This run uses the ASAP7 PDK with modified .lib files. The gates' delay, capacitance and power values were changed, so the results differ from those of the original ASAP7. The other PDK files (.lef, .gds, wire RC) are unchanged.

### config.mk
export PLATFORM = asap7
export DESIGN_NAME = irq_ctrl
export DESIGN_NICKNAME = d
export VERILOG_FILES = /design/src/rtl/irq_ctrl.sv
export SDC_FILE = /design/constraint.sdc
export NUM_CORES = 1
export LEC_CHECK = 0
export BUFFER_PORTS_ARGS = -buffer_cell BUFx2_ASAP7_75t_R
export CELL_PAD_IN_SITES_DETAIL_PLACEMENT = 0
export CELL_PAD_IN_SITES_GLOBAL_PLACEMENT = 1
export CORE_MARGIN = 0.5
export CORE_UTILIZATION = 33
export CORNER = TC
export DETAILED_ROUTE_END_ITERATION = 8
export PLACE_DENSITY = 0.93
export SETUP_SLACK_MARGIN = 5.0
export SLEW_MARGIN = 10
export SYNTH_ARGS = -nofsm -noshare
export SYNTH_HDL_FRONTEND = slang
export SYNTH_SLANG_ARGS = --single-unit
export TC_NLDM_LIB_FILES = /design/modified/asap7sc7p5t_AO_RVT_TT_nldm_211120.lib /design/modified/asap7sc7p5t_INVBUF_RVT_TT_nldm_220122.lib /design/modified/asap7sc7p5t_OA_RVT_TT_nldm_211120.lib /design/modified/asap7sc7p5t_SIMPLE_RVT_TT_nldm_211120.lib /design/modified/asap7sc7p5t_SEQ_RVT_TT_nldm_220123.lib
### constraint.sdc
# times in ps, capacitances in fF
create_clock -name clk -period 965 [get_ports clk]
set_input_delay 193 -clock clk [delete_from_list [all_inputs] [get_ports clk]]
set_output_delay 193 -clock clk [all_outputs]
set_load 2 [all_outputs]
### src/rtl/irq_ctrl.sv
// irq_ctrl: memory-mapped interrupt controller with an optional machine timer.
//
// It gathers three external interrupt sources and one timer source into a
// pending register, masks them with an enable register, and presents at most
// one request at a time to the CSR/trap logic as a registered one-hot vector.
// Once the core traps (epc_taken), the controller waits for the handler to
// return (is_mret) before it arbitrates again, so interrupts never nest.
//
// Build option: define IRQ_TIMER_EN to include mtime/mtimecmp and timer
// source 0. Without it, offsets 0x00/0x04 read 0, source 0 never pends, and
// enable[0] reads 0.
//
// Register window (BASE_ADDR, 32 bytes, word index addr[4:2]):
//   0x00 mtime     RW   free-running counter, +1 per cycle
//   0x04 mtimecmp  RW   timer compare (equality match)
//   0x08 enable    RW   [3:0]
//   0x0C pending   R/W1C [3:0]
//   0x10 status    RO   [5:4] state, [1:0] active_id
//
// Ports:
//   clk, rst      clock, synchronous active-high reset
//   mem_wr        store strobe from the memory stage
//   mem_read      load strobe from the memory stage
//   addr          byte address
//   data_wr       store data
//   rdata         load data (combinational, 0 when not a mapped load)
//   ext_irq[2:0]  external sources, synchronous to clk, edge-detected
//   epc_taken     core has trapped on the presented interrupt
//   is_mret       handler return
//   interrupt     registered one-hot request: bit0 timer, bits1-3 ext_irq[0..2]
//
// State | meaning
// IDLE    | no request outstanding, arbitrate among pending & enabled
// ASSERT  | interrupt driven for active_id, waiting for epc_taken
// SERVICE | handler running, waiting for is_mret

module irq_ctrl #(
  parameter logic [31:0] BASE_ADDR = 32'h0000_0F00
) (
  input  logic        clk,
  input  logic        rst,
  input  logic        mem_wr,
  input  logic        mem_read,
  input  logic [31:0] addr,
  input  logic [31:0] data_wr,
  output logic [31:0] rdata,
  input  logic [2:0]  ext_irq,
  input  logic        epc_taken,
  input  logic        is_mret,
  output logic [3:0]  interrupt
);

  localparam logic [1:0] ST_IDLE    = 2'd0;
  localparam logic [1:0] ST_ASSERT  = 2'd1;
  localparam logic [1:0] ST_SERVICE = 2'd2;

  localparam logic [2:0] IDX_MTIME    = 3'd0;
  localparam logic [2:0] IDX_MTIMECMP = 3'd1;
  localparam logic [2:0] IDX_ENABLE   = 3'd2;
  localparam logic [2:0] IDX_PENDING  = 3'd3;
  localparam logic [2:0] IDX_STATUS   = 3'd4;

  logic        sel;
  logic [2:0]  idx;
  logic        wr_sel;

  logic [1:0]  state_q, state_d;
  logic [1:0]  active_id_q, active_id_d;
  logic [3:0]  interrupt_q, interrupt_d;
  logic [3:0]  enable_q, enable_d;
  logic [3:0]  pending_q, pending_d;
  logic [2:0]  ext_q;

  logic [3:0]  en_mask;
  logic        timer_hit;
  logic [31:0] rd_mtime;
  logic [31:0] rd_mtimecmp;

  logic [3:0]  set_vec;
  logic [3:0]  clr_w1c;
  logic [3:0]  clr_epc;
  logic [3:0]  pend_no_epc;
  logic [3:0]  ready;
  logic [1:0]  lowest_id;

  assign sel    = (addr[31:5] == BASE_ADDR[31:5]);
  assign idx    = addr[4:2];
  assign wr_sel = mem_wr & sel;

`ifdef IRQ_TIMER_EN
  logic [31:0] mtime_q, mtime_d;
  logic [31:0] mtimecmp_q, mtimecmp_d;
  logic        unused_addr;

  assign unused_addr = ^addr[1:0];
  assign en_mask     = 4'hF;

  // A store to mtime replaces that cycle's increment.
  always_comb begin
    mtime_d    = mtime_q + 32'd1;
    mtimecmp_d = mtimecmp_q;
    if (wr_sel && (idx == IDX_MTIME))    mtime_d    = data_wr;
    if (wr_sel && (idx == IDX_MTIMECMP)) mtimecmp_d = data_wr;
  end

  always_ff @(posedge clk) begin
    if (rst) begin
      mtime_q    <= 32'h0;
      mtimecmp_q <= 32'hFFFF_FFFF;
    end else begin
      mtime_q    <= mtime_d;
      mtimecmp_q <= mtimecmp_d;
    end
  end

  assign timer_hit   = (mtime_q == mtimecmp_q);
  assign rd_mtime    = mtime_q;
  assign rd_mtimecmp = mtimecmp_q;
`else
  logic unused_bits;

  assign unused_bits = ^{addr[1:0], data_wr[31:4]};
  assign en_mask     = 4'hE;
  assign timer_hit   = 1'b0;
  assign rd_mtime    = 32'h0;
  assign rd_mtimecmp = 32'h0;
`endif

  assign set_vec     = {ext_irq & ~ext_q, timer_hit};
  assign clr_w1c     = (wr_sel && (idx == IDX_PENDING)) ? data_wr[3:0] : 4'h0;
  assign enable_d    = (wr_sel && (idx == IDX_ENABLE)) ? (data_wr[3:0] & en_mask) : enable_q;
  // Pending as it will be after this edge, ignoring the trap acknowledge;
  // used to detect a request withdrawn by software while in ASSERT.
  assign pend_no_epc = (pending_q & ~clr_w1c) | set_vec;
  // New events win over any clear landing in the same cycle.
  assign pending_d   = (pending_q & ~(clr_w1c | clr_epc)) | set_vec;
  assign ready       = pending_q & enable_q;

  always_comb begin
    lowest_id = 2'd0;
    if (ready[0])      lowest_id = 2'd0;
    else if (ready[1]) lowest_id = 2'd1;
    else if (ready[2]) lowest_id = 2'd2;
    else if (ready[3]) lowest_id = 2'd3;
  end

  always_comb begin
    state_d     = state_q;
    active_id_d = active_id_q;
    interrupt_d = interrupt_q;
    clr_epc     = 4'h0;
    case (state_q)
      ST_IDLE: begin
        interrupt_d = 4'h0;
        if (|ready) begin
          active_id_d = lowest_id;
          interrupt_d = 4'b0001 << lowest_id;
          state_d     = ST_ASSERT;
        end
      end
      ST_ASSERT: begin
        if (epc_taken) begin
          clr_epc     = 4'b0001 << active_id_q;
          interrupt_d = 4'h0;
          state_d     = ST_SERVICE;
        end else if (!(enable_d[active_id_q] && pend_no_epc[active_id_q])) begin
          interrupt_d = 4'h0;
          state_d     = ST_IDLE;
        end
      end
      ST_SERVICE: begin
        interrupt_d = 4'h0;
        if (is_mret) state_d = ST_IDLE;
      end
      default: begin
        interrupt_d = 4'h0;
        state_d     = ST_IDLE;
      end
    endcase
  end

  always_ff @(posedge clk) begin
    if (rst) begin
      state_q     <= ST_IDLE;
      active_id_q <= 2'd0;
      interrupt_q <= 4'h0;
      enable_q    <= 4'h0;
      pending_q   <= 4'h0;
      ext_q       <= 3'h0;
    end else begin
      state_q     <= state_d;
      active_id_q <= active_id_d;
      interrupt_q <= interrupt_d;
      enable_q    <= enable_d;
      pending_q   <= pending_d;
      ext_q       <= ext_irq;
    end
  end

  always_comb begin
    rdata = 32'h0;
    if (mem_read && sel) begin
      case (idx)
        IDX_MTIME:    rdata = rd_mtime;
        IDX_MTIMECMP: rdata = rd_mtimecmp;
        IDX_ENABLE:   rdata = {28'h0, enable_q};
        IDX_PENDING:  rdata = {28'h0, pending_q};
        IDX_STATUS:   rdata = {26'h0, state_q, 2'b00, active_id_q};
        default:      rdata = 32'h0;
      endcase
    end
  end

  assign interrupt = interrupt_q;

endmodule
### asap7_excerpts/config.mk
# Some lines of asap7/config.mk
# A value set with ?= is a default, which the design's own settings replace.
export DONT_USE_CELLS          = *x1p*_ASAP7* *xp*_ASAP7*
export DONT_USE_CELLS          += SDF* ICG*
export IO_PLACER_H             ?= M4
export IO_PLACER_V             ?= M5
export MIN_ROUTING_LAYER       ?= M2
export MIN_CLK_ROUTING_LAYER   ?= M4
export MAX_ROUTING_LAYER       ?= M7
### asap7_excerpts/tech.lef
# Some lines of asap7/lef/asap7_tech_1x_201209.lef
LAYER M1
  TYPE ROUTING ;
  DIRECTION VERTICAL ;
  PITCH 0.036 ;
  WIDTH 0.018 ;
END M1
LAYER M2
  TYPE ROUTING ;
  DIRECTION HORIZONTAL ;
  WIDTH 0.018 ;
  PITCH 0.045 0.036 ;
END M2
LAYER M3
  TYPE ROUTING ;
  DIRECTION VERTICAL ;
  PITCH 0.036 ;
  WIDTH 0.018 ;
END M3
LAYER M4
  TYPE ROUTING ;
  DIRECTION HORIZONTAL ;
  PITCH 0.048 ;
  WIDTH 0.024 ;
END M4
LAYER M5
  TYPE ROUTING ;
  DIRECTION VERTICAL ;
  PITCH 0.048 ;
  WIDTH 0.024 ;
END M5
LAYER M6
  TYPE ROUTING ;
  DIRECTION HORIZONTAL ;
  PITCH 0.064 ;
  WIDTH 0.032 ;
END M6
LAYER M7
  TYPE ROUTING ;
  DIRECTION VERTICAL ;
  PITCH 0.064 ;
  WIDTH 0.032 ;
  TYPE ROUTING ;
  DIRECTION VERTICAL ;
END M7
# Some lines of asap7/lef/asap7sc7p5t_28_R_1x_220121a.lef
SITE asap7sc7p5t
  CLASS CORE ;
  SIZE 0.054 BY 0.270 ;
END asap7sc7p5t
### asap7_excerpts/setRC.tcl
# Some lines of asap7/setRC.tcl
# kohm/um and fF/um, for estimates until the routed wires are extracted.
set_layer_rc -layer M2 -resistance 4.62311E-02 -capacitance 1.84542E-01
set_layer_rc -layer M3 -resistance 3.63251E-02 -capacitance 1.53955E-01
set_layer_rc -layer M4 -resistance 2.03083E-02 -capacitance 1.89434E-01
set_layer_rc -layer M5 -resistance 1.93005E-02 -capacitance 1.71593E-01
set_layer_rc -layer M6 -resistance 1.18619E-02 -capacitance 1.76146E-01
set_layer_rc -layer M7 -resistance 1.25311E-02 -capacitance 1.47030E-01
set_wire_rc -signal -resistance 3.23151E-02 -capacitance 1.73323E-01
set_wire_rc -clock -resistance 5.13971E-02 -capacitance 1.44549E-01
### asap7_excerpts/modified/cells.lib
/* modified .lib: these are not the original PDK's values */
/* Excerpt of the modified library that the flow read. Cells: for some kinds of gate, the type with
   the most instances after synthesis (run 1). Some cells of the worst setup path after layout (run
   1) are included. Some of that path's arcs have their delay table, with only the index points near
   the path's slews and loads. The other tables are samples, cut to their first index points. Units
   and nominal conditions, the same in each file, are given once. Everything else is left out. */
/* /design/modified/asap7sc7p5t_AO_RVT_TT_nldm_211120.lib (modified) */
library (asap7sc7p5t_AO_RVT_TT_nldm_211120) {
  delay_model : table_lookup;
  capacitive_load_unit (1,ff);
  leakage_power_unit : "1pW";
  time_unit : "1ps";
  voltage_unit : "1V";
  nom_voltage : 0.7;
  lu_table_template (delay_template_7x7_x1) {
    variable_1 : input_net_transition;
    variable_2 : total_output_net_capacitance;
  }
  cell (AO21x1_ASAP7_75t_R) {
    area : 0.08748;
    leakage_power () {
      value : 131.04;
    }
    pin (Y) {
      direction : output;
      function : "(A1 * A2) + (B)";
      timing () {
        related_pin : "A1";
        timing_sense : positive_unate;
        timing_type : combinational;
        cell_rise (delay_template_7x7_x1) {
          index_1 ("5, 10, 20");
          index_2 ("0.72, 1.44, 2.88");
          values ( \
            "28.2719, 33.8209, 43.9041", \
            "30.1505, 35.6968, 45.7708", \
            "33.6012, 39.1534, 49.2479" \
          );
        }
      }
    }
    pin (A1) {
      direction : input;
      capacitance : 0.394778;
      rise_capacitance : 0.394778;
      fall_capacitance : 0.38871;
    }
    pin (A2) {
      direction : input;
      capacitance : 0.404714;
      rise_capacitance : 0.404714;
      fall_capacitance : 0.404423;
    }
    pin (B) {
      direction : input;
      capacitance : 0.405223;
      rise_capacitance : 0.400802;
      fall_capacitance : 0.405223;
    }
  }
}
/* /design/modified/asap7sc7p5t_INVBUF_RVT_TT_nldm_220122.lib (modified) */
library (asap7sc7p5t_INVBUF_RVT_TT_nldm_211120) {
  lu_table_template (delay_template_7x7_x1) {
    variable_1 : input_net_transition;
    variable_2 : total_output_net_capacitance;
  }
  power_lut_template (power_template_7x7_x1) {
    variable_1 : input_transition_time;
    variable_2 : total_output_net_capacitance;
  }
  cell (BUFx2_ASAP7_75t_R) {
    area : 0.0729;
    leakage_power () {
      value : 212.825;
    }
    pin (Y) {
      direction : output;
      function : "A";
      timing () {
        related_pin : "A";
        timing_sense : positive_unate;
        timing_type : combinational;
        cell_rise (delay_template_7x7_x1) {
          index_1 ("10, 20");
          index_2 ("1.44, 2.88");
          values ( \
            "24.2409, 28.4458", \
            "28.4259, 32.6592" \
          );
        }
      }
      internal_power () {
        related_pin : "A";
        rise_power (power_template_7x7_x1) {
          index_1 ("5, 10, 20");
          index_2 ("1.44, 2.88");
          values ( \
            "0.152938, 0.160252", \
            "0.14973, 0.156437", \
            "0.143054, 0.147335" \
          );
        }
      }
    }
    pin (A) {
      direction : input;
      capacitance : 0.395366;
      rise_capacitance : 0.395366;
      fall_capacitance : 0.39533;
    }
  }
  cell (INVx1_ASAP7_75t_R) {
    area : 0.04374;
    leakage_power () {
      value : 93.6206;
    }
    pin (Y) {
      direction : output;
      function : "!A";
      timing () {
        related_pin : "A";
        timing_sense : negative_unate;
        timing_type : combinational;
        cell_fall (delay_template_7x7_x1) {
          index_1 ("10, 20, 40");
          index_2 ("0.72, 1.44, 2.88");
          values ( \
            "10.7211, 14.1218, 20.6232", \
            "14.0475, 18.5903, 25.5784", \
            "18.4439, 24.7734, 34.1706" \
          );
        }
      }
    }
    pin (A) {
      direction : input;
      capacitance : 0.483544;
      rise_capacitance : 0.483544;
      fall_capacitance : 0.483325;
    }
  }
}
/* /design/modified/asap7sc7p5t_OA_RVT_TT_nldm_211120.lib (modified) */
library (asap7sc7p5t_OA_RVT_TT_nldm_211120) {
  lu_table_template (delay_template_7x7_x1) {
    variable_1 : input_net_transition;
    variable_2 : total_output_net_capacitance;
  }
  cell (OA21x2_ASAP7_75t_R) {
    area : 0.10206;
    leakage_power () {
      value : 334.305;
    }
    pin (Y) {
      direction : output;
      function : "(A1 * B) + (A2 * B)";
      timing () {
        related_pin : "A1";
        timing_sense : positive_unate;
        timing_type : combinational;
        cell_rise (delay_template_7x7_x1) {
          index_1 ("5, 10, 20");
          index_2 ("1.44, 2.88");
          values ( \
            "19.5625, 22.9828", \
            "20.973, 24.391", \
            "24.0431, 27.4092" \
          );
        }
      }
    }
    pin (A1) {
      direction : input;
      capacitance : 0.52695;
      rise_capacitance : 0.519788;
      fall_capacitance : 0.52695;
    }
    pin (A2) {
      direction : input;
      capacitance : 0.555646;
      rise_capacitance : 0.554728;
      fall_capacitance : 0.555646;
    }
    pin (B) {
      direction : input;
      capacitance : 0.544021;
      rise_capacitance : 0.544021;
      fall_capacitance : 0.536855;
    }
  }
}
/* /design/modified/asap7sc7p5t_SIMPLE_RVT_TT_nldm_211120.lib (modified) */
library (asap7sc7p5t_SIMPLE_RVT_TT_nldm_211120) {
  lu_table_template (delay_template_7x7_x1) {
    variable_1 : input_net_transition;
    variable_2 : total_output_net_capacitance;
  }
  power_lut_template (power_template_7x7_x1) {
    variable_1 : input_transition_time;
    variable_2 : total_output_net_capacitance;
  }
  cell (AND2x2_ASAP7_75t_R) {
    area : 0.08748;
    leakage_power () {
      value : 245.649;
    }
    pin (Y) {
      direction : output;
      function : "(A * B)";
    }
    pin (A) {
      direction : input;
      capacitance : 0.410827;
      rise_capacitance : 0.410827;
      fall_capacitance : 0.399588;
    }
    pin (B) {
      direction : input;
      capacitance : 0.447374;
      rise_capacitance : 0.447121;
      fall_capacitance : 0.447374;
    }
  }
  cell (AND4x2_ASAP7_75t_R) {
    area : 0.11664;
    pin (Y) {
      direction : output;
      function : "(A * B * C * D)";
      timing () {
        related_pin : "B";
        timing_sense : positive_unate;
        timing_type : combinational;
        cell_rise (delay_template_7x7_x1) {
          index_1 ("40, 80, 160");
          index_2 ("1.44, 2.88");
          values ( \
            "42.3381, 47.066", \
            "49.8737, 54.7035", \
            "61.0516, 66.0175" \
          );
        }
      }
    }
    pin (A) {
      direction : input;
      capacitance : 0.504987;
      rise_capacitance : 0.504164;
      fall_capacitance : 0.504987;
    }
    pin (B) {
      direction : input;
      capacitance : 0.468482;
      rise_capacitance : 0.468482;
      fall_capacitance : 0.459189;
    }
    pin (C) {
      direction : input;
      capacitance : 0.466381;
      rise_capacitance : 0.466381;
      fall_capacitance : 0.455969;
    }
    pin (D) {
      direction : input;
      capacitance : 0.480944;
      rise_capacitance : 0.480944;
      fall_capacitance : 0.470159;
    }
  }
  cell (NAND2x1_ASAP7_75t_R) {
    area : 0.08748;
    leakage_power () {
      value : 181.559;
    }
    pin (Y) {
      direction : output;
      function : "(!A) + (!B)";
      timing () {
        related_pin : "A";
        timing_sense : negative_unate;
        timing_type : combinational;
        cell_rise (delay_template_7x7_x1) {
          index_1 ("5, 10");
          index_2 ("0.72, 1.44, 2.88");
          values ( \
            "10.5846, 13.6081, 19.5053", \
            "12.3343, 15.4571, 21.3345" \
          );
        }
      }
    }
    pin (A) {
      direction : input;
      capacitance : 0.871361;
      rise_capacitance : 0.871361;
      fall_capacitance : 0.839494;
    }
    pin (B) {
      direction : input;
      capacitance : 0.871491;
      rise_capacitance : 0.870182;
      fall_capacitance : 0.871491;
    }
  }
  cell (NOR2x1_ASAP7_75t_R) {
    area : 0.08748;
    leakage_power () {
      value : 159.202;
    }
    pin (Y) {
      direction : output;
      function : "(!A * !B)";
      timing () {
        related_pin : "B";
        timing_sense : negative_unate;
        timing_type : combinational;
        cell_rise (delay_template_7x7_x1) {
          index_1 ("10, 20");
          index_2 ("0.72, 1.44");
          values ( \
            "10.102, 13.2386", \
            "12.769, 16.4582" \
          );
        }
      }
      internal_power () {
        related_pin : "B";
        rise_power (power_template_7x7_x1) {
          index_1 ("5, 10, 20");
          index_2 ("0.72, 1.44");
          values ( \
            "0.358087, 0.365105", \
            "0.346735, 0.357533", \
            "0.338939, 0.344693" \
          );
        }
      }
    }
    pin (A) {
      direction : input;
      capacitance : 0.761034;
      rise_capacitance : 0.732445;
      fall_capacitance : 0.761034;
    }
    pin (B) {
      direction : input;
      capacitance : 0.773057;
      rise_capacitance : 0.773057;
      fall_capacitance : 0.77118;
    }
  }
  cell (NOR3x2_ASAP7_75t_R) {
    area : 0.2916;
    pin (Y) {
      direction : output;
      function : "(!A * !B * !C)";
      timing () {
        related_pin : "A";
        timing_sense : negative_unate;
        timing_type : combinational;
        cell_rise (delay_template_7x7_x1) {
          index_1 ("20, 40");
          index_2 ("5.76, 11.52, 23.04");
          values ( \
            "23.5003, 35.5765, 59.2728", \
            "29.3775, 41.7343, 65.5339" \
          );
        }
      }
    }
    pin (A) {
      direction : input;
      capacitance : 2.02377;
      rise_capacitance : 2.02377;
      fall_capacitance : 2.01781;
    }
    pin (B) {
      direction : input;
      capacitance : 1.97915;
      rise_capacitance : 1.90169;
      fall_capacitance : 1.97915;
    }
    pin (C) {
      direction : input;
      capacitance : 1.82573;
      rise_capacitance : 1.73978;
      fall_capacitance : 1.82573;
    }
  }
  cell (OR3x1_ASAP7_75t_R) {
    area : 0.08748;
    leakage_power () {
      value : 153.119;
    }
    pin (Y) {
      direction : output;
      function : "(A) + (B) + (C)";
    }
    pin (A) {
      direction : input;
      capacitance : 0.556018;
      rise_capacitance : 0.556018;
      fall_capacitance : 0.554047;
    }
    pin (B) {
      direction : input;
      capacitance : 0.519878;
      rise_capacitance : 0.509238;
      fall_capacitance : 0.519878;
    }
    pin (C) {
      direction : input;
      capacitance : 0.520147;
      rise_capacitance : 0.508515;
      fall_capacitance : 0.520147;
    }
  }
  cell (OR4x1_ASAP7_75t_R) {
    area : 0.10206;
    pin (Y) {
      direction : output;
      function : "(A) + (B) + (C) + (D)";
      timing () {
        related_pin : "D";
        timing_sense : positive_unate;
        timing_type : combinational;
        cell_fall (delay_template_7x7_x1) {
          index_1 ("5, 10, 20");
          index_2 ("0.72, 1.44");
          values ( \
            "36.3073, 40.3374", \
            "37.3078, 41.3254", \
            "39.1535, 43.1918" \
          );
        }
      }
    }
    pin (A) {
      direction : input;
      capacitance : 0.560404;
      rise_capacitance : 0.560404;
      fall_capacitance : 0.556948;
    }
    pin (B) {
      direction : input;
      capacitance : 0.518744;
      rise_capacitance : 0.50861;
      fall_capacitance : 0.518744;
    }
    pin (C) {
      direction : input;
      capacitance : 0.51491;
      rise_capacitance : 0.504807;
      fall_capacitance : 0.51491;
    }
    pin (D) {
      direction : input;
      capacitance : 0.533198;
      rise_capacitance : 0.521504;
      fall_capacitance : 0.533198;
    }
  }
  cell (OR5x1_ASAP7_75t_R) {
    area : 0.11664;
    pin (Y) {
      direction : output;
      function : "(A) + (B) + (C) + (D) + (E)";
      timing () {
        related_pin : "E";
        timing_sense : positive_unate;
        timing_type : combinational;
        cell_fall (delay_template_7x7_x1) {
          index_1 ("5, 10, 20, 40");
          index_2 ("1.44, 2.88");
          values ( \
            "49.4859, 56.6575", \
            "50.5405, 57.7535", \
            "52.4115, 59.6186", \
            "55.6233, 62.8203" \
          );
        }
      }
    }
    pin (A) {
      direction : input;
      capacitance : 0.485661;
      rise_capacitance : 0.485661;
      fall_capacitance : 0.484379;
    }
    pin (B) {
      direction : input;
      capacitance : 0.441487;
      rise_capacitance : 0.430667;
      fall_capacitance : 0.441487;
    }
    pin (C) {
      direction : input;
      capacitance : 0.439926;
      rise_capacitance : 0.428795;
      fall_capacitance : 0.439926;
    }
    pin (D) {
      direction : input;
      capacitance : 0.440518;
      rise_capacitance : 0.429619;
      fall_capacitance : 0.440518;
    }
    pin (E) {
      direction : input;
      capacitance : 0.475587;
      rise_capacitance : 0.463898;
      fall_capacitance : 0.475587;
    }
  }
  cell (TIELOx1_ASAP7_75t_R) {
    area : 0.04374;
    leakage_power () {
      value : 2.26816;
    }
    pin (L) {
      direction : output;
      function : "0";
    }
  }
}
/* /design/modified/asap7sc7p5t_SEQ_RVT_TT_nldm_220123.lib (modified) */
library (asap7sc7p5t_SEQ_RVT_TT_nldm_220123) {
  lu_table_template (delay_template_7x7) {
    variable_1 : input_net_transition;
    variable_2 : total_output_net_capacitance;
  }
  power_lut_template (passive_power_template_7x1) {
    variable_1 : input_transition_time;
  }
  cell (DFFHQNx1_ASAP7_75t_R) {
    area : 0.2916;
    leakage_power () {
      value : 477.853;
    }
    pin (QN) {
      direction : output;
      function : "IQN";
      timing () {
        related_pin : "CLK";
        timing_sense : non_unate;
        timing_type : rising_edge;
        cell_rise (delay_template_7x7) {
          index_1 ("5, 10, 20");
          index_2 ("0.72, 1.44");
          values ( \
            "49.6987, 54.864", \
            "51.528, 56.6991", \
            "54.9818, 60.1544" \
          );
        }
      }
    }
    pin (CLK) {
      direction : input;
      capacitance : 0.394031;
      rise_capacitance : 0.393808;
      fall_capacitance : 0.394031;
      internal_power () {
        when : "(!D * !QN)";
        fall_power (passive_power_template_7x1) {
          index_1 ("5, 10");
          values ( \
            "0.734511, 0.730118" \
          );
        }
      }
    }
    pin (D) {
      direction : input;
      capacitance : 0.463822;
      rise_capacitance : 0.463822;
      fall_capacitance : 0.461236;
    }
    ff (IQN,IQNN) {
      clocked_on : "CLK";
      next_state : "!D";
    }
  }
}
(results with the modified .lib)
-- After elaboration in Yosys (flattened, before gate mapping)
Index checks and enable logic that the tools add are counted.
- bits in registers: 19
- input bits: 73
- logic and storage cells: 60
- output and inout port bits: 36
- equality and inequality tests: 9
- bitwise operators: 11
- reduce and logical (&&, ||, !) cells: 8
- mux-type cells: 23
- shift-type cells: 2
- magnitude comparators: 1
- operators by type and width (operator ; count):
    4-bit 2-to-1 mux ; 7
    27-bit by 7-bit equality test with 1-bit output (second input constant) ; 1
    6-bit case mux with 3 select lines ; 1
    2-bit 2-to-1 mux ; 8
    4-bit bitwise AND ; 3
    4-bit bitwise OR ; 3
    4-bit inverter ; 2
    4-bit case mux with 2 select lines ; 1
    1-bit by 2-bit << shifter with 4-bit output (first input constant) ; 2
    3-bit by 2-bit equality test with 1-bit output (second input constant) ; 2
    6-bit 2-to-1 mux ; 1
    2-bit case mux with 3 select lines ; 1
    1-bit binary-select mux with 2-bit select ; 2
    1-bit logical AND ; 4
    2-bit inequality test (second input constant) ; 2
    4-bit OR reduction ; 1
    3-bit bitwise AND ; 1
    3-bit equality test (second input constant) ; 1
    2-bit by 3-bit less-than comparator with 1-bit output (second input constant) ; 1
    3-bit inequality test (second input constant) ; 1
    3-bit inverter ; 1
    3-bit AND reduction ; 1
    2-bit by 1-bit equality test with 1-bit output (second input constant) ; 1
    2-bit equality test (second input constant) ; 1
    4 further kinds ; 5

-- Depth between registers and ports, before layout
Gate-level depths: netlist (run 1).
- depth in word-level cells: 13
- gate-level depth with buffers: 8
- depth with buffers taken out: 8

-- Worst setup path after synthesis (run 1)
OpenSTA, ideal clock, no wires.
- path type: in2out
- start point: input port addr[19]
- end point: output port rdata[2]
- arrival: 421.9 ps
- stages: 7
- data required time: 772.0 ps
- path buffers: 1
- setup slack: 350.1 ps
- path through: OR4x1 OR5x1 NOR3x2 AND4x2 AND2x2 OA211x2 BUFx2
- longest elaborated chain between the ends: 3
- ends and longest elaborated chain (element ; line ; text):
    from (decl) ; 44 ; input logic [31:0] addr,
    27-bit by 7-bit equality test with 1-bit output ; 86 ; assign sel = (addr[31:5] == BASE_ADDR[31:5]);
    1-bit logical AND ; 202 ; if (mem_read && sel) begin
    6-bit 2-to-1 mux ; 202 ;
    to (decl) ; 46 ; output logic [31:0] rdata,
No other way between the ends.

-- Worst setup path after layout (run 1)
- start point: input port addr[19]
- end point: output port rdata[5]
Same word-level chain as after synthesis.

-- Cells and area after synthesis (run 1), for the excerpt's cell types
- cells by type (cell type ; count ; area of all instances (µm²)):
    BUFx2 ; 31 ; 2.260
    INVx1 ; 22 ; 0.962
    DFFHQNx1 ; 19 ; 5.540
    NOR2x1 ; 16 ; 1.400
    NAND2x1 ; 12 ; 1.050
    OA21x2 ; 11 ; 1.123
    AND2x2 ; 11 ; 0.962
    OR3x1 ; 9 ; 0.787
    OR4x1 ; 7 ; 0.714
    AO21x1 ; 5 ; 0.437
    AND4x2 ; 2 ; 0.233
    NOR3x2 ; 1 ; 0.292
    OR5x1 ; 1 ; 0.117
    TIELOx1 ; 1 ; 0.044
    types not in the excerpt (20) ; 42 ; 5.380
    total ; 190 ; 21.301

-- Slew, load and delay along the final worst setup path (run 1)
With extracted wires. A load is pins plus wire; the timer also models wire resistance, so a delay can differ from the table's value at that load.
- path type: in2out
- input arrival: 193.0 ps
- arcs (cell type ; timing arc ; transitions ; wire delay to the input (ps) ; input transition (ps) ; fanout ; load capacitance (fF) ; cell delay (ps)):
    BUFx2 ; A -> Y ; fall -> fall ; 0.0 ; 0.1 ; 1 ; 0.59 ; 19.2
    OR4x1 ; D -> Y ; fall -> fall ; 0.0 ; 8.7 ; 1 ; 0.53 ; 36.0
    OR5x1 ; E -> Y ; fall -> fall ; 0.0 ; 12.3 ; 2 ; 2.68 ; 57.1
    NOR3x2 ; A -> Y ; fall -> rise ; 0.2 ; 30.5 ; 10 ; 7.28 ; 29.5
    AND4x2 ; B -> Y ; rise -> rise ; 1.0 ; 44.8 ; 4 ; 2.40 ; 46.3
    INVx1 ; A -> Y ; rise -> fall ; 0.1 ; 21.6 ; 1 ; 0.54 ; 13.2
    OR2x2 ; A -> Y ; fall -> fall ; 0.0 ; 13.2 ; 2 ; 2.07 ; 26.6
    NOR2x1 ; B -> Y ; fall -> rise ; 0.3 ; 13.6 ; 1 ; 0.56 ; 10.3
    BUFx2 ; A -> Y ; rise -> rise ; 0.1 ; 16.3 ; 1 ; 2.09 ; 28.7
- arrival: 462.1 ps
- data required time: 772.0 ps
- setup slack: 309.9 ps

(results with the modified .lib)
==> impl_results.md, run 1 <==
* Outcome: finished clean
* Via/cell ratio at 5.75
* Post-Synthesis Mean Instance Area at 0.112 sq um
* Gpl congestion at 0.485
* CTS tree: done
* WL M4 at 39 um
* Synth warn at 1
* DRC violation total after the first TritonRoute iteration at 16
* Drt first pass iters at 2
* Tightest Pin Transition at 85.7 ps
* M2 WL at 147 um
* Clk sinks at 19
* Antenna Violating Nets Remaining at 0
* Synthesized flop and latch total at 19
* Die H at 9.03 um
* Top post-synthesis cells by area: DFFHQNx1 (26%), BUFx2 (11%), NOR2x1 (6.6%)
* Rel. slew slack at 73.2%
* Worst-path clk slew at 36 ps
* Min cycle time layout at 655 ps
* Cell variety after synth at 34
* FP Rows at 29
* Setup Viol. Count Final at 0
* Post-CTS Resized at 0
* Total CTS buffers at 3
* Chip Width at 9.03 um
* Pin count of the biggest net entering global routing at 12
* IO Pins at 109
* Ys async rst share at 0%
* CP required at 772 ps
* RSZ-0062 raised after global routing: false
* Post-CTS Setup Inserts at 0
* Synthesized area at 21.3 sq um
* Vias at 1690
* DR DRC count at 0
* Crit end category: output pin
* Area of the multi-input gates at 11.9 sq um
* Pleak at 36.3 nW
* Area leader, netlist: DFFHQNx1
* Power per Cell Area at 1880 mW/mm^2
* Clock power frac at 20.5%
* Root buf cell: BUFx2
* TNS Setup at 0 ps
* Max Root-Sink Buffers at 2
* Busiest grt layer: M2
* Seq/Total Area, Yosys at 26.0%
* Critical path class: in -> out
* Max FO, Critical Path at 10
* Fin crit share at 67.9%
* Layout net count at 310
* Yosys top cell area share at 26.0%
* Synth-to-layout area growth at 19.2%
* Fmax at 1.53 GHz
* Switch share at 21.7%
* Clock skew at 3.91 ps
* Most frequent cells in the layout: BUFx2 (56), TIELOx1 (26), INVx1 (22), DFFHQNx1 (19), NOR2x1 (16)
* First-pass GRT wire length at 623 um
* Routed Wire Length at 399 um
* CP Launch Type: input port
* Core area at 62.6 sq um
* Global Route M2 Usage at 13.4%
* Die area at 81.6 sq um
* NetSw at 0.0000104 W
* Clk Latency, worst-skew pair at 56 ps
* Detail Route M3 WL at 177 um
* Share of cells above drive strength 1 at 40.3%
* Commonest non-fill, non-tap cell in the layout: BUFx2
* Cell internal pwr at 0.0000374 W
* Min-delay worst type: reg -> reg
* Worst VDD drop at 710 uV
* Wirelength per Cell at 1.36 um
* M4 Track Usage GR at 2.35%
* CTS Hold Bufs at 0
* GRT Total Usage at 6.00%
* Share of power burned in combinational logic at 15.5%
* DP Worst Slack at 309 ps
* Setup ws final at 310 ps
* Seq pwr share at 63.9%
* Starting Density at 34.0%
* Dpl hpwl at 346 um
* Total grt overflow at 0
* Register area at 5.54 sq um
* Diode count at 0
* GR M3 Demand/Resource at 11.4%
* H-tree depth at 1
* Max-slew violations at 0
* Design Power at 0.0000478 W
* IO Port Bufs at 52
* Critical path arrival at 462 ps
* Final Non-Filler Cells at 294
* Filler cell count at 353
* Fin. Hold Viols at 0
* Synth Flop Type: DFFHQNx1
* Vias in the first global route at 1621
* Cells after Synth at 190
* DP Cell Count at 290
* # Max-Cap Violations at 0
## worst max-delay path, cell delays in order
cell and delay, ps:
BUFx2 19, OR4x1 36, OR5x1 57, NOR3x2 30, AND4x2 46, INVx1 13
OR2x2 27, NOR2x1 10, BUFx2 29
## registers in the layout, summed over array words and instances, names as in the netlist
| name | cells |
|---|---|
| interrupt | 4 |
| ext_q | 3 |
| state_q | 2 |
| pending_q | 4 |
| active_id_q | 2 |
| enable_q | 4 |
## path summary, 6_finish.rpt
| path | cells past startpoint | startpoint | slack (ps) | endpoint |
|---|---|---|---|---|
| setup / recovery | 9 | addr[19] | 310 | rdata[5] |
| hold / removal | 2 | interrupt[3] | 65 | interrupt[3] |
| setup reg to reg | 7 | state_q[1] | 621 | state_q[0] |
| hold reg to reg | 2 | interrupt[3] | 65 | interrupt[3] |
## power groups by stage
stage / Sequential (W) / Clock [W] / Combinational, W
2_1_floorplan: 0.0000318 / 0 / 0.00000597
3_3_place_gp: 0.0000319 / 0 / 0.00000733
3_5_place_dp: 0.0000319 / 0 / 0.00000739
4_1_cts: 0.0000306 / 0.00000995 / 0.00000740
5_1_grt: 0.0000306 / 0.0000106 / 0.00000788
6_report: 0.0000306 / 0.00000981 / 0.00000742
## stage by stage
stage / hold slack [ps] / utilization (%) / instance area (sq um)
after floorplan: 63.9 / - / 22.4
after global placement: 66.0 / 40.1 / 25.1
after detailed placement: 67.4 / 40.1 / 25.1
after CTS: 65.8 / 40.6 / 25.4
after global routing: 67.3 / 40.6 / 25.4
final: 64.9 / 40.6 / 25.4
## metal layers
metal / part of all wire [%] / vias to the layer above
M7: 0 / -
M6: 0 / 0
M5: 8.3 / 0
M4: 9.8 / 53
M3: 44 / 127
M2: 37 / 826
M1: - / 684
## cell families after synthesis
logic type             after synthesis  share of synthesized area (%)
buffers and inverters               58                           17.9
AND/OR/NAND/NOR                     75                           34.6
flip-flops                          19                           26.0
AO/OA/AOI/OAI                       37                           21.3
other                                1                          0.205
## final cells by class
type,count,share of cell area [%]
well taps,58,6.66
repair buffers,52,14.9
flip-flops and latches,19,21.8
clock buffers,4,1.15
inverters,23,4.02
multi-input cells,112,46.9
tie cells,26,4.48
## Yosys cell counts (2+ instances only)
master     n
NAND2x1   12
OR4x1      7
AND3x1     8
AO31x2     2
OR3x1      9
DFFHQNx1  19
AND4x2     2
AND2x2    11
AOI21x1    2
AO21x1     5
AO32x1     3
OA21x2    11
OA211x2    6
OAI21x1    2
BUFx2     31
NOR3x1     5
AND5x1     2
INVx1     22
NOR2x1    16
No activity file was read; power rests on OpenSTA's default activity.
==> inputs of run 2 (changes only) <==
Settings changed: CORE_UTILIZATION 33 to 31, PLACE_DENSITY 0.93 to 0.89.
Clock period 965 ps to 660 ps, I/O delays scaled along.
(results with the modified .lib)
==> run 2 against run 1 <==
Sequential power grew 46%. Worst setup slack got worse by 180 ps. Final area is 0.23% higher. Clock power grew 47%. Wire length increased by 3.5%. Power is 46% higher. Die area increased by 5.7%.
==> impl_results.md, run 2 (synthesized netlist as in run 1, its figures left out) <==
* Die area at 86.3 sq um (was 81.6 sq um)
* DP Cell Count at 292 (was 290)
* H-tree depth at 1 (unchanged)
* Cell internal pwr at 0.0000547 W (was 0.0000374 W)
* Post-CTS Setup Inserts at 0 (unchanged)
* Max-slew violations at 0 (unchanged)
* Final core utilization at 38.3% (was 40.6%)
* NetSw at 0.0000152 W (was 0.0000104 W)
* IO Port Bufs at 52 (unchanged)
* Pleak at 36.3 nW (unchanged)
* IO Pins at 109 (unchanged)
* Gpl congestion at 0.508 (was 0.485)
* DR DRC count at 0 (unchanged)
* Total CTS buffers at 3 (unchanged)
* Share of cells above drive strength 1 at 40.3% (unchanged)
* Setup Viol. Count Final at 0 (unchanged)
* TNS Setup at 0 ps (unchanged)
* Layout net count at 310 (unchanged)
* WL M4 at 34 um (was 39 um)
* Most frequent cells in the layout: BUFx2 (56), TIELOx1 (26), INVx1 (22), DFFHQNx1 (19), NOR2x1 (16) (unchanged)
* Critical path arrival at 400 ps (was 462 ps)
* Tightest Pin Transition at 90.3 ps (was 85.7 ps)
* Crit path cell chain: BUFx2 > OR4x1 > OR5x1 > NOR3x2 > AND4x2 > INVx1 > OR2x2 > NOR2x1 > BUFx2 (unchanged)
* Critical Path Max Stage Delay at 58 ps (was 57 ps)
* Fin. Hold Viols at 0 (unchanged)
* FP Rows at 30 (was 29)
* Crit path to: rdata[5] (unchanged)
* Vias at 1686 (was 1690)
* Hold path cells at 2 (unchanged)
* # Max-Cap Violations at 0 (unchanged)
* Clk sinks at 19 (unchanged)
* CTS Hold Bufs at 0 (unchanged)
* Detail Route M3 WL at 178 um (was 177 um)
* Reg2Reg Launch Point: state_q[1] (unchanged)
* Antenna Violating Nets Remaining at 0 (unchanged)
* Rel. slew slack at 71.8% (was 73.2%)
* DRC violation total after the first TritonRoute iteration at 20 (was 16)
* Clk Latency, worst-skew pair at 56 ps (about the same)
* CP Launch Type: input port (unchanged)
* Max Root-Sink Buffers at 2 (unchanged)
* Critical path class: in -> out (unchanged)
* Worst R2R Setup Slack at 314 ps (was 621 ps)
* Seq pwr share at 63.9% (about the same)
* Fin crit share at 80.6%
* Share of power burned in combinational logic at 15.6% (was 15.5%)
* Wirelength per Cell at 1.40 um (was 1.36 um)
* Max FO, Critical Path at 10 (unchanged)
* First-pass GRT wire length at 674 um (was 623 um)
* Slowest stage cell, crit path: OR5x1 (unchanged)
* Worst VDD drop at 638 uV (was 710 uV)
* RSZ-0062 raised after global routing: false (unchanged)
* Synth-to-layout area growth at 19.4% (was 19.2%)
* Worst path most repeated cell: BUFx2 (unchanged)
* Post-CTS Resized at 0 (unchanged)
* Die H at 9.29 um (was 9.03 um)
* Critical path's top delay family: simple AND/OR/NAND/NOR gates (unchanged)
* M2 WL at 157 um (was 147 um)
* Vias in the first global route at 1721 (was 1621)
* Drt first pass iters at 2 (unchanged)
* Fmax at 1.88 GHz
* Starting Density at 32.0% (was 34.0%)
* Root buf cell: BUFx2 (unchanged)
* Min cycle time layout at 532 ps
* Setup ws final at 128 ps (was 310 ps)
* Via/cell ratio at 5.70 (was 5.75)
* CP required at 528 ps (was 772 ps)
* Chip Width at 9.29 um (was 9.03 um)
* Diode count at 0 (unchanged)
* Routed Wire Length at 413 um (was 399 um)
* Crit end category: output pin (unchanged)
* Worst-path clk slew at 36 ps (about the same)
* Power per Cell Area at 2750 mW/mm^2 (was 1880 mW/mm^2)
* CTS tree: done (unchanged)
* DP Worst Slack at 126 ps (was 309 ps)
* Final Non-Filler Cells at 296 (was 294)
* Clock power frac at 20.5% (about the same)
* Min-delay worst type: reg -> reg (unchanged)
* Outcome: finished clean (unchanged)
* Worst Path Buf+Inv at 3 (unchanged)
* Commonest non-fill, non-tap cell in the layout: BUFx2 (unchanged)
* Hold wc startpoint: interrupt[3] (unchanged)
* Worst reg2reg path depth at 7 (unchanged)
* Clock skew at 3.82 ps (was 3.91 ps)
* Switch share at 21.7% (about the same)
* Core area at 66.5 sq um (was 62.6 sq um)
* GRT Total Usage at 5.99% (was 6.00%)
* R2r endpoint: state_q[0] (unchanged)
* Pin count of the biggest net entering global routing at 12 (unchanged)
* Critical Path Source: addr[19] (unchanged)
* WP depth at 9 (unchanged)
* Total grt overflow at 0 (unchanged)
* Dpl hpwl at 346 um (about the same)
==> run 2: cell counts in the layout (fill, tap and decap cells not counted) <==
No cell type changed its count.
==> run 2: metrics by stage <==
stage               cell area, sq um  hold WS [ps]  power [W]
floorplan                       22.4          63.9  0.0000552
global placement                25.2          66.1  0.0000573
detailed placement              25.2          67.6  0.0000575
CTS                             25.4          66.2  0.0000701
global route                    25.4          68.5  0.0000720
finish                          25.4          66.2  0.0000699
==> run 2: power by group through the flow <==
stage | Sequential, W | Combinational (W) | Clock [W]
after global routing | 0.0000447 | 0.0000116 | 0.0000157
final | 0.0000447 | 0.0000109 | 0.0000144
after detailed placement | 0.0000466 | 0.0000108 | 0
after floorplan | 0.0000464 | 0.00000872 | 0
after CTS | 0.0000447 | 0.0000109 | 0.0000146
after global placement | 0.0000466 | 0.0000107 | 0
==> run 2: layout make-up <==
type / instances / area (sq um)
clock buffers: 4 / 0.292
fillers: 375 / 41.0
inverters: 23 / 1.02
multi-input cells: 112 / 11.9
flip-flops and latches: 19 / 5.54
well taps: 60 / 1.75
tie cells: 26 / 1.14
repair buffers: 52 / 3.79
==> run 2: worst min path at each step <==
stage / slack, ps / end
2_1_floorplan: 64 / interrupt[3]
3_3_place_gp: 66 / interrupt[3]
3_5_place_dp: 68 / interrupt[3]
4_1_cts: 66 / interrupt[3]
5_1_grt: 68 / interrupt[3]
6_report: 66 / interrupt[3]
==> run 2: worst register-to-register path, delay by kind of cell (launching register included) <==
| family | cells | stage delay, ps |
|---|---|---|
| DFF | 1 | 83 |
| AOI/OAI and AO/OA | 3 | 142 |
| and+or+nand+nor | 2 | 72 |
| buffers and inverters | 2 | 37 |
==> run 2: layer usage <==
metal	share of wire, %	vias up	GRT usage, %
M1	-	684	-
M2	38	825	12.7
M3	43	119	11.1
M4	8.2	58	2.30
M5	9.9	0	3.33
M6	0	0	0
M7	0	-	0
==> inputs of run 3 (changes only) <==
Settings changed: ABC_AREA from default to 1, CORE_UTILIZATION 31 to 34, PLACE_DENSITY 0.89 to 0.88.
Clock period 660 ps to 509 ps, I/O delays scaled along.
(results with the modified .lib)
==> run 3 against run 2 <==
Clock power grew 33%. Hold slack lost 2.9 ps. Cell count grew 28%. Global-route usage grew 0.19 points. Register-to-register slack lost 85 ps. Synthesized cell count grew 39%. Non-clock buffer count is the same. Critical endpoint is now rdata[0]. Largest power group unchanged.
==> impl_results.md, run 3 <==
* DR DRC count at 0 (unchanged)
* Cell variety after synth at 29 (was 34)
* Seq/Total Area, Yosys at 19.6% (was 26.0%)
* CTS tree: done (unchanged)
* Wirelength per Cell at 1.28 um (was 1.40 um)
* Final core utilization at 40.7% (was 38.3%)
* CP required at 407 ps (was 528 ps)
* Dpl hpwl at 437 um (was 346 um)
* Fmax at 2.38 GHz
* Gpl congestion at 0.520 (was 0.508)
* Reg2Reg Launch Point: active_id_q[0] (was state_q[1])
* Synthesized flop and latch total at 19 (unchanged)
* Die area at 102 sq um (was 86.3 sq um)
* Antenna Violating Nets Remaining at 0 (unchanged)
* Post-CTS Resized at 0 (unchanged)
* TNS Setup at 0 ps (unchanged)
* CP Launch Type: flip-flop (was input port)
* Hold slack at 63.3 ps (was 66.2 ps)
* FP Rows at 33 (was 30)
* # Max-Cap Violations at 0 (unchanged)
* DRC violation total after the first TritonRoute iteration at 11 (was 20)
* CTS Hold Bufs at 0 (unchanged)
* Routed Wire Length at 485 um (was 413 um)
* First-pass GRT wire length at 816 um (was 674 um)
* Worst R2R Setup Slack at 229 ps (was 314 ps)
* Ys async rst share at 0% (unchanged)
* Critical path arrival at 318 ps (was 400 ps)
* Tightest Pin Transition at 146 ps (was 90.3 ps)
* Share of cells above drive strength 1 at 33.8% (was 40.3%)
* Clk sinks at 19 (unchanged)
* Max Root-Sink Buffers at 2 (unchanged)
* Fin. Hold Viols at 0 (unchanged)
* Top post-synthesis cells by area: DFFHQNx1 (20%), NOR2x1 (16%), NAND2x1 (8.0%) (was DFFHQNx1 (26%), BUFx2 (11%), NOR2x1 (6.6%))
* Hold path endpoint: ext_q[1] (was interrupt[3])
* Clk Latency, worst-skew pair at 58 ps (was 56 ps)
* Power per Cell Area at 2990 mW/mm^2 (was 2750 mW/mm^2)
* Pleak at 47.0 nW (was 36.3 nW)
* Hold path cells at 2 (unchanged)
* Synth-to-layout area growth at 16.5% (was 19.4%)
* Synthesized area at 28.3 sq um (was 21.3 sq um)
* Total CTS buffers at 3 (unchanged)
* IO Port Bufs at 52 (unchanged)
* Max-slew violations at 0 (unchanged)
* Via/cell ratio at 5.28 (was 5.70)
* Core area at 80.8 sq um (was 66.5 sq um)
* Root buf cell: BUFx2 (unchanged)
* IO Pins at 109 (unchanged)
* Synth Flop Type: DFFHQNx1 (unchanged)
* Post-CTS Setup Inserts at 0 (unchanged)
* Starting Density at 35.0% (was 32.0%)
* Area leader, netlist: DFFHQNx1 (unchanged)
* Total grt overflow at 0 (unchanged)
* Cells after Synth at 265 (was 190)
* Outcome: finished clean (unchanged)
* Most frequent cells in the layout: BUFx2 (56), NOR2x1 (53), INVx1 (32), NAND2x1 (26), TIELOx1 (26) (was BUFx2 (56), TIELOx1 (26), INVx1 (22), DFFHQNx1 (19), NOR2x1 (16))
* Worst-path clk slew at 36 ps (about the same)
* Min cycle time layout at 420 ps
* Most common cell in the netlist: NOR2x1 (was BUFx2)
* Layout net count at 388 (was 310)
* Clock skew at 5.65 ps (was 3.82 ps)
* Synth warn at 1 (unchanged)
* Worst VDD drop at 754 uV (was 638 uV)
* Yosys top cell area share at 19.6% (was 26.0%)
* Die H at 10.1 um (was 9.29 um)
* Diode count at 0 (unchanged)
* Vias at 2006 (was 1686)
* Post-synth top cells: NOR2x1 (53), INVx1 (32), BUFx2 (31) (was BUFx2 (31), INVx1 (22), DFFHQNx1 (19))
* Setup Viol. Count Final at 0 (unchanged)
* Post-Synthesis Mean Instance Area at 0.107 sq um (was 0.112 sq um)
* Hold wc startpoint: ext_irq[1] (was interrupt[3])
* H-tree depth at 1 (unchanged)
* Chip Width at 10.1 um (was 9.29 um)
* Worst reg2reg path depth at 8 (was 7)
* RSZ-0062 raised after global routing: false (unchanged)
* Vias in the first global route at 2040 (was 1721)
* Commonest non-fill, non-tap cell in the layout: BUFx2 (unchanged)
* Critical path class: reg -> out (was in -> out)
* Crit end category: output pin (unchanged)
* Pin count of the biggest net entering global routing at 16 (was 12)
* Fin crit share at 82.5%
* Min-delay worst type: in -> reg (was reg -> reg)
* GRT Total Usage at 6.17% (was 5.99%)
* Drt first pass iters at 2 (unchanged)
* Rel. slew slack at 54.4% (was 71.8%)
* Max FO, Critical Path at 5 (was 10)
* R2r endpoint: interrupt[1] (was state_q[0])
==> run 3: through the flow <==
| step | setup slack [ps] | total power [W] | area (sq um) | std cells |
|---|---|---|---|---|
| floorplan | 158 | 0.0000775 | 29.3 | 290 |
| CTS | 84.7 | 0.0000991 | 32.9 | 380 |
| detailed placement | 89.9 | 0.0000818 | 32.6 | 376 |
| global placement | 92.3 | 0.0000816 | 32.6 | 376 |
| finish | 89.1 | 0.0000983 | 32.9 | 380 |
| global route | 76.9 | 0.000101 | 32.9 | 380 |
==> run 3: worst max path at each step <==
stage,from,to,slack (ps),cells past startpoint
finish,active_id_q[0],rdata[0],89,5
global route,active_id_q[0],rdata[0],77,5
CTS,active_id_q[0],rdata[0],85,5
detailed placement,addr[2],rdata[1],90,7
global placement,addr[2],rdata[0],92,7
floorplan,addr[23],rdata[0],158,8
==> run 3: routing by layer <==
layer	track usage (%)	vias to the layer above	wire length, um	part of all wire, %
M1	-	869	-	-
M2	13.7	986	197	41
M3	12.1	111	219	45
M4	2.23	40	41	8.5
M5	2.02	0	27	5.6
M6	0	0	0	0
M7	0	-	0	0
==> run 3: cell type report <==
class | count | area, sq um
Clock buffer | 4 | 0.292
Fill cell | 455 | 47.9
Inverter | 39 | 1.87
Multi-Input combinational cell | 174 | 18.4
Sequential cell | 19 | 5.54
Tap cell | 66 | 1.92
Tie cell | 26 | 1.14
Timing Repair Buffer | 52 | 3.79
==> run 3: critical path, stage by stage (launching register included) <==
cell	delay, ps
DFFHQNx1	71
INVx1	38
AO32x1	67
AO21x1	39
AND2x2	20
BUFx2	26
==> run 3: cell families after synthesis <==
logic type             Yosys count  synth area share (%)
AO/OA/AOI/OAI                   31                  12.3
other                            1                 0.155
flip-flops                      19                  19.6
AND/OR/NAND/NOR                143                  52.7
buffers and inverters           71                  15.2
==> run 3: power by group <==
group / internal (W) / switching, W
Combinational: 0.00000963 / 0.0000119
Sequential: 0.0000570 / 0.000000649
Clock: 0.00000703 / 0.0000121
Total: 0.0000736 / 0.0000247
